===== config.mk =====
export PLATFORM = asap7
export DESIGN_NAME = extractor16_seq
export DESIGN_NICKNAME = d
export VERILOG_FILES = /design/src/rtl/extractor16_seq.sv
export SDC_FILE = /design/constraint.sdc
export NUM_CORES = 1
export LEC_CHECK = 0
export BUFFER_PORTS_ARGS = -buffer_cell BUFx4_ASAP7_75t_R
export CORE_ASPECT_RATIO = 0.75
export CORE_MARGIN = 1.5
export CORE_UTILIZATION = 45
export CORNER = WC
export CTS_BUF_LIST = BUFx8_ASAP7_75t_R
export CTS_CLUSTER_SIZE = 24
export DETAILED_ROUTE_END_ITERATION = 16
export GPL_TIMING_DRIVEN = 1
export PLACE_DENSITY = 0.67
export SYNTH_ARGS = -nofsm -noshare
export SYNTH_HDL_FRONTEND = slang
export SYNTH_SLANG_ARGS = --single-unit

===== constraint.sdc =====
# times in ps, capacitances in fF
create_clock -name clk -period 760 [get_ports clk]
set_clock_uncertainty 10 [all_clocks]
set_input_delay 38 -clock clk [delete_from_list [all_inputs] [get_ports clk]]
set_output_delay 38 -clock clk [all_outputs]
set_load 3 [all_outputs]

===== src/rtl/extractor16_seq.sv =====
// Lane sequencer: accepts a 16-bit word and lane mask, then emits the enabled lanes one per cycle.
// Define EXTRACT_MSB_FIRST_EN to emit the highest index first. The default order is lowest index first.
module extractor16_seq #(
  parameter int WIDTH = 16,
  parameter int IDX_W = 4
) (
  input  logic             clk,
  input  logic             rst_n,
  input  logic             in_valid,
  output logic             in_ready,
  input  logic [WIDTH-1:0] in_data,
  input  logic [WIDTH-1:0] in_mask,
  input  logic             abort,
  output logic             out_valid,
  input  logic             out_ready,
  output logic             out_bit,
  output logic [IDX_W-1:0] out_idx,
  output logic             out_last,
  output logic             done,
  output logic             busy
);

  typedef enum logic {IDLE, SEND} state_t;

  state_t           state;
  logic [WIDTH-1:0] data_r;
  logic [WIDTH-1:0] rem_r;
  logic             done_r;
  logic [IDX_W-1:0] idx;
  logic             last;

  // Select the next lane from the remaining mask.
  // The last match found in the loop wins, so the loop direction sets the priority.
  always_comb begin
    idx = '0;
`ifdef EXTRACT_MSB_FIRST_EN
    for (int i = 0; i < WIDTH; i++)
      if (rem_r[i]) idx = IDX_W'(i);
`else
    for (int i = WIDTH - 1; i >= 0; i--)
      if (rem_r[i]) idx = IDX_W'(i);
`endif
  end

  assign last      = (rem_r != '0) && ((rem_r & (rem_r - 1'b1)) == '0);
  assign out_valid = (state == SEND);
  assign busy      = (state == SEND);
  assign in_ready  = (state == IDLE);
  assign out_idx   = out_valid ? idx : '0;
  assign out_bit   = out_valid & data_r[idx];
  assign out_last  = out_valid & last;
  assign done      = done_r;

  always_ff @(posedge clk or negedge rst_n) begin
    if (!rst_n) begin
      state  <= IDLE;
      data_r <= '0;
      rem_r  <= '0;
      done_r <= 1'b0;
    end else begin
      done_r <= 1'b0;
      case (state)
        IDLE: begin
          // abort takes priority over a word offered in the same cycle. That word is dropped.
          if (!abort && in_valid) begin
            data_r <= in_data;
            rem_r  <= in_mask;
            if (in_mask != '0) state  <= SEND;
            else               done_r <= 1'b1;
          end
        end
        SEND: begin
          if (abort) begin
            state <= IDLE;
            rem_r <= '0;
          end else if (out_ready) begin
            rem_r[idx] <= 1'b0;
            if (last) begin
              state  <= IDLE;
              done_r <= 1'b1;
            end
          end
        end
        default: state <= IDLE;
      endcase
    end
  end

endmodule


==> metrics.md, run 1 <==
| Metric | Value |
|---|---|
| CORE AREA | `68.99 um2` |
| Vias/cell | `6.851` |
| First-pass GRT wire length | `1147 um` |
| Largest stage delay on the critical path | `124 ps` |
| Psw | `0.00006163 W` |
| Setup violators final | `0` |
| Die area | `133.6 um2` |
| Outcome | `completed` |
| Dominant cell type by area after synthesis | `DFFASRHQNx1` |
| Post-Place Worst Slack | `149.8 ps` |
| Worst-Skew Late Latency | `66 ps` |
| Wire length per cell | `1.905 um` |
| Die Width | `12.86 um` |
| Most used DFF post-synth | `DFFASRHQNx1` |
| GPL Wtd Cong | `0.5644` |
| Die H | `10.39 um` |
| RSZ-0062 raised after global routing | `false` |
| Most frequent cells in the layout | `AO21x1, BUFx4, DFFASRHQNx1, TIEHIx1, INVx1` |
| CTS H-tree depth | `2` |
| CTS clk-pin slew, worst paths | `21 ps` |
| Via count | `2535` |
| Crit path max fanout | `8` |
| Final Hold Fails | `0` |
| Post-CTS setup buffer count | `0` |
| Netlist cell types | `31` |
| Leak | `386.6 nW` |
| Overflow after GRT | `0` |
| CTS Root Cell | `BUFx8` |
| CP max stage cell | `DFFASRHQNx1` |
| Row count | `26` |
| Final period utilization | `0.9013` |
| Clock tree buffer depth | `2` |
| Max-cap violations | `0` |
| Slew at the pin with the worst max-slew slack | `230.0 ps` |
| Sequential share of power | `0.343` |
| IO buf count | `46` |
| Power Density | `4138 nW/um2` |
| Register area share after synthesis | `0.3931` |
| Layout net count | `355` |
| Synthesis Warnings | `1` |
| Synthesized cell area | `32.79 um2` |
| ANT nets after route | `0` |
| Synth Area per Inst | `0.1291 um2` |
| Comb power frac | `0.464` |
| Sw Share | `0.3761` |
| Post-route DRC | `0` |
| Clock Sinks | `34` |
| Busiest grt layer | `M2` |
| Top Ports | `47` |
| VDD IR max | `1.346 mV` |
| Setup tns final | `0 ps` |
| Crit end category | `primary output` |
| Fmax | `1.460 GHz` |
| Critical Path AT | `637 ps` |
| Ys async rst share | `1.000` |
| Slew Limit Fails | `0` |
| Routing usage on M2 | `0.1651` |
| Worst slew margin | `0.2812` |
| Initial drt markers | `72` |
| Initial core utilization | `0.4753` |
| Worst Path Required | `712 ps` |
| Final WL | `705 um` |
| Final Total Pwr | `0.0001639 W` |
| Yosys top cell area share | `0.3931` |
| Worst Hold Path Cells | `3` |
| Share of cells above drive strength 1 | `0.2673` |
| GRT M4 Usage | `0.02463` |
| Largest net degree at the start of global routing | `36` |
| Synth area leaders | `DFFASRHQNx1, AO21x1, OAI21x1, BUFx2, AND2x2` |
| WHS | `2.693 ps` |
| Crit Path Category | `register to primary output` |
| Internal | `0.0001019 W` |
| Startpoint types | `register` |
| Worst Slack Setup Final | `75.01 ps` |
| FF+latch count, synth | `34` |
| Hold Path Class | `input pin to register` |
| Hpwl dp | `547.1 um` |
| CTS Buf Count | `5` |
| R2R cell count | `8` |
| N_diodes | `0` |
| Dpl cells | `362` |
| Worst path cell trace | `AND4x1 > AND4x2 > AND4x2 > OA211x2 > AO21x1 > AND4x1 > AND2x2 > BUFx4` |
| Post-synthesis cell count | `254` |
| Total GRT Usage | `0.06517` |
| Synthesis-to-finish area growth | `20.77%` |
| Detailed Routing Iterations Pass 1 | `3` |
| Tmin final | `685.0 ps` |
| Final Non-Filler Cells | `370` |
| Clk pwr share | `0.193` |
| GRT M3 Usage | `0.1145` |
| Vias in the first global route | `2328` |
| CTS tree | `built` |
power groups by stage:
stage | combinational (W) | sequential (W) | clock (W)
final | 0.0000761 | 0.0000562 | 0.0000315
after floorplan | 0.0000690 | 0.0000537 | 0
after global routing | 0.0000800 | 0.0000571 | 0.0000331
after CTS | 0.0000762 | 0.0000562 | 0.0000320
after global placement | 0.0000754 | 0.0000567 | 0
after detailed placement | 0.0000759 | 0.0000569 | 0
critical path, delay by kind of cell (launching register included):
kind / cells / cell delay, ps
DFF: 1 / 124
AOI/OAI and AO/OA: 2 / 68
buffers and inverters: 1 / 38
and+or+nand+nor: 5 / 339
registers in the layout, summed over array words and instances (netlist names):
name	cells
data_r	16
rem_r	16
busy	1
done	1
metrics by stage:
step	cell area [um2]	utilization
after global placement	38.56	0.5590
after detailed placement	38.56	0.5590
after CTS	39.60	0.5740
final	39.60	0.5740
after global routing	39.60	0.5740
after floorplan	34.23	-
worst paths after layout:
kind,from,end,slack [ps]
setup / recovery,rem_r[0],out_last,75
hold / removal,in_mask[8],rem_r[8],3
setup reg to reg,rem_r[0],busy,171
hold reg to reg,data_r[4],data_r[4],94
max in group asynchronous,rst_n,data_r[7],696
min in group asynchronous,rst_n,rem_r[5],5
logic make-up (layout without fill, tap and decap cells):
group	count (synthesis)	in the layout	synth area share
compound gates	94	94	0.3015
simple gates	72	72	0.2005
buf+inv	51	82	0.09560
flops	34	34	0.3931
fa+ha+maj	2	2	0.008004
other cells	1	34	0.001334
area by class of cell:
| type | count | area, um2 |
|---|---|---|
| fillers | 397 | 29.39 |
| multi-input cells | 168 | 16.72 |
| well taps | 52 | 1.516 |
| repair buffers | 48 | 4.841 |
| flip-flops and latches | 34 | 12.89 |
| clock inverters | 2 | 0.08748 |
| inverters | 27 | 1.181 |
| tie cells | 34 | 1.487 |
| clock buffers | 5 | 0.8748 |
synth_stat cells, types with 5 or more instances:
cell,instances
BUFx2,20
OR3x1,5
OAI21x1,15
INVx1,27
AO32x1,9
AOI21x1,7
AO21x1,46
NAND2x1,8
NOR2x1,15
AND2x2,15
OA21x2,5
DFFASRHQNx1,34
AND3x1,15
repair_timing:
action,in CTS,in global routing
endpoints found under the setup margin,0,0
hold buffers,1,0
endpoints found under the hold margin,34,0
gates resized for setup,0,0
routing by layer:
layer | vias up | wire length [um]
M7 | - | 0
M6 | 0 | 0
M5 | 0 | 19
M4 | 24 | 67
M3 | 157 | 304
M2 | 1379 | 314
M1 | 975 | -
No activity file was read; power rests on OpenSTA's default activity.
==> inputs of run 2 (changes only) <==
--- a/config.mk
+++ b/config.mk
@@ -14,7 +14,8 @@
 export CTS_CLUSTER_SIZE = 24
 export DETAILED_ROUTE_END_ITERATION = 16
 export GPL_TIMING_DRIVEN = 1
-export PLACE_DENSITY = 0.67
+export PLACE_DENSITY_LB_ADDON = 0.12
+export RECOVER_POWER = 100
 export SYNTH_ARGS = -nofsm -noshare
 export SYNTH_HDL_FRONTEND = slang
 export SYNTH_SLANG_ARGS = --single-unit
==> run 2 against run 1 <==
  * Setup slack lost 11 ps
  * First-iteration DRC count shrank 11%
  * Largest power group unchanged
  * Fmax decreased by 1.6%
  * Count of clock-buffer cells in the layout is the same
  * Non-clock buffer count did not move
  * Wire length rose by 0.85%
==> metrics.md, run 2 (same netlist as run 1, synthesis figures left out) <==
| Metric | Value |
|---|---|
| Outcome | `completed (unchanged)` |
| VDD IR max | `1.216 mV (was 1.346 mV)` |
| N_diodes | `0 (unchanged)` |
| Largest stage delay on the critical path | `126 ps (was 124 ps)` |
| Slew at the pin with the worst max-slew slack | `228.4 ps (was 230.0 ps)` |
| Power Density | `4191 nW/um2 (was 4138 nW/um2)` |
| Initial drt markers | `64 (was 72)` |
| Worst slew margin | `0.2862 (was 0.2812)` |
| Placed Area | `38.56 um2 (unchanged)` |
| CORE AREA | `68.99 um2 (unchanged)` |
| Worst path most repeated cell | `AND4x1` |
| Fillers | `378 (was 397)` |
| Total GRT Usage | `0.06449 (was 0.06517)` |
| Vias in the first global route | `2277 (was 2328)` |
| Crit Path Category | `register to primary output (unchanged)` |
| RSZ-0062 raised after global routing | `false (unchanged)` |
| Leak | `385.9 nW (was 386.6 nW)` |
| Clock tree buffer depth | `2 (unchanged)` |
| Die H | `10.39 um (unchanged)` |
| Slew Limit Fails | `0 (unchanged)` |
| GPL Wtd Cong | `0.5659 (was 0.5644)` |
| Hpwl dp | `548 um (was 547.1 um)` |
| Worst-Skew Late Latency | `67 ps (was 66 ps)` |
| Worst path cell trace | `AND4x1 > AND4x1 > AND4x1 > OA211x2 > AO21x1 > AND4x1 > AND2x2 > BUFx4 (was AND4x1 > AND4x2 > AND4x2 > OA211x2 > AO21x1 > AND4x1 > AND2x2 > BUFx4)` |
| Final Total Pwr | `0.0001661 W (was 0.0001639 W)` |
| ANT nets after route | `0 (unchanged)` |
| Largest net degree at the start of global routing | `35 (was 36)` |
| Top Registers | `data_r: 16 flops, rem_r: 16 flops (unchanged)` |
| Vias/cell | `7.019 (was 6.851)` |
| Initial core utilization | `0.4753 (unchanged)` |
| Clock Sinks | `34 (unchanged)` |
| Synthesis-to-finish area growth | `20.90% (was 20.77%)` |
| CP Buf/Inv Count | `1 (unchanged)` |
| Multi-input gate area | `16.69 um2 (was 16.72 um2)` |
| Die Width | `12.86 um (unchanged)` |
| Commonest non-fill, non-tap cell in the layout | `AO21x1` |
| Startpoint types | `register (unchanged)` |
| Die area | `133.6 um2 (unchanged)` |
| IO buf count | `46 (unchanged)` |
| CP max stage cell | `DFFASRHQNx1 (unchanged)` |
| Fmax | `1.437 GHz (was 1.460 GHz)` |
| Row count | `26 (unchanged)` |
| Final Instance Area | `39.64 um2 (was 39.60 um2)` |
| Final period utilization | `0.9158 (was 0.9013)` |
| Hold Path Class | `input pin to register (unchanged)` |
| Top Ports | `47 (unchanged)` |
| CTS H-tree depth | `2 (unchanged)` |
| Most frequent cells in the layout | `AO21x1, BUFx4, DFFASRHQNx1, TIEHIx1, INVx1 (unchanged)` |
| Tmin final | `696.0 ps (was 685.0 ps)` |
| Detailed Routing Iterations Pass 1 | `3 (unchanged)` |
| Critical Path AT | `648 ps (was 637 ps)` |
| CTS Buf Count | `5 (unchanged)` |
| Top delay family on crit path | `simple AND/OR/NAND/NOR gates (unchanged)` |
| Post-route DRC | `0 (unchanged)` |
| Worst Path Required | `712 ps (about the same)` |
| Via count | `2604 (was 2535)` |
| Register cell area after layout | `12.89 um2 (unchanged)` |
| CTS Root Cell | `BUFx8 (unchanged)` |
| Setup violators final | `0 (unchanged)` |
| Crit end category | `primary output (unchanged)` |
| CTS clk-pin slew, worst paths | `21 ps (about the same)` |
| Final Hold Fails | `0 (unchanged)` |
| Share of cells above drive strength 1 | `0.2696 (was 0.2673)` |
| WHS | `1.058 ps (was 2.693 ps)` |
| Setup tns final | `0 ps (unchanged)` |
| Max-cap violations | `0 (unchanged)` |
| CTS tree | `built (unchanged)` |
| First-pass GRT wire length | `1138 um (was 1147 um)` |
| Overflow after GRT | `0 (unchanged)` |
| Wire length per cell | `1.916 um (was 1.905 um)` |
| Crit path max fanout | `8 (unchanged)` |
| Post-CTS setup buffer count | `0 (unchanged)` |
| Final WL | `711 um (was 705 um)` |
| Layout net count | `355 (unchanged)` |
[run 2: cell count changes in the layout (fill, tap and decap cells not counted)]
| cell | delta |
|---|---|
| AND4x1 | +2 |
| AND4x2 | -2 |
| BUFx2 | +1 |
| BUFx4 | -1 |
| INVx1 | -2 |
| INVx2 | +2 |
| INVx3 | +1 |
[run 2: area by class of cell]
type	instances	area share
Timing Repair Buffer	48	0.1214
Tap cell	52	0.03825
Inverter	27	0.02979
Tie cell	34	0.03751
Multi-Input combinational cell	168	0.4211
Clock buffer	5	0.02207
Clock inverter	3	0.004781
Sequential cell	34	0.3251
[run 2: path summary, 6_finish.rpt]
kind	start	slack [ps]	cells after the start	end
min	in_mask[8]	1	3	rem_r[8]
max reg2reg	rem_r[0]	161	8	busy
min in group asynchronous	rst_n	29	2	rem_r[15]
max	rem_r[0]	64	8	out_last
min reg2reg	rem_r[8]	96	1	rem_r[8]
max in group asynchronous	rst_n	665	2	data_r[4]
[run 2: timing repair]
| action | in CTS | in global routing |
|---|---|---|
| gates resized for setup | 0 | 0 |
| hold buffers | 1 | 0 |
| hold endpoints to repair | 34 | 0 |
[run 2: worst reg2reg max path, stage delays in order, from the launching register on]
cell	delay, ps
DFFASRHQNx1	126
AND4x1	103
AND4x1	82
AND4x1	75
OA211x2	48
AO21x1	24
AND4x1	50
NAND2x1	23
AO32x1	50
[run 2: per-stage QoR]
step | setup slack [ps] | std cells | util
after floorplan | 209.0 | 287 | -
after global placement | 161.9 | 362 | 0.5590
after detailed placement | 149.6 | 362 | 0.5590
after CTS | 74.29 | 371 | 0.5754
after global routing | 47.52 | 371 | 0.5746
final | 64.01 | 371 | 0.5746
[run 2: layer usage]
| layer | vias up | GRT usage | wire length (um) |
|---|---|---|---|
| M1 | 976 | - | - |
| M2 | 1428 | 0.1710 | 321 |
| M3 | 175 | 0.1070 | 298 |
| M4 | 25 | 0.02285 | 69 |
| M5 | 0 | 0.01616 | 22 |
| M6 | 0 | 0 | 0 |
| M7 | - | 0 | 0 |
[run 2: report_power, final]
part           internal (W)  leakage [nW]  switching [W]
Combinational     0.0000391           291      0.0000369
Sequential        0.0000448          75.9      0.0000115
Clock             0.0000184          19.0      0.0000151
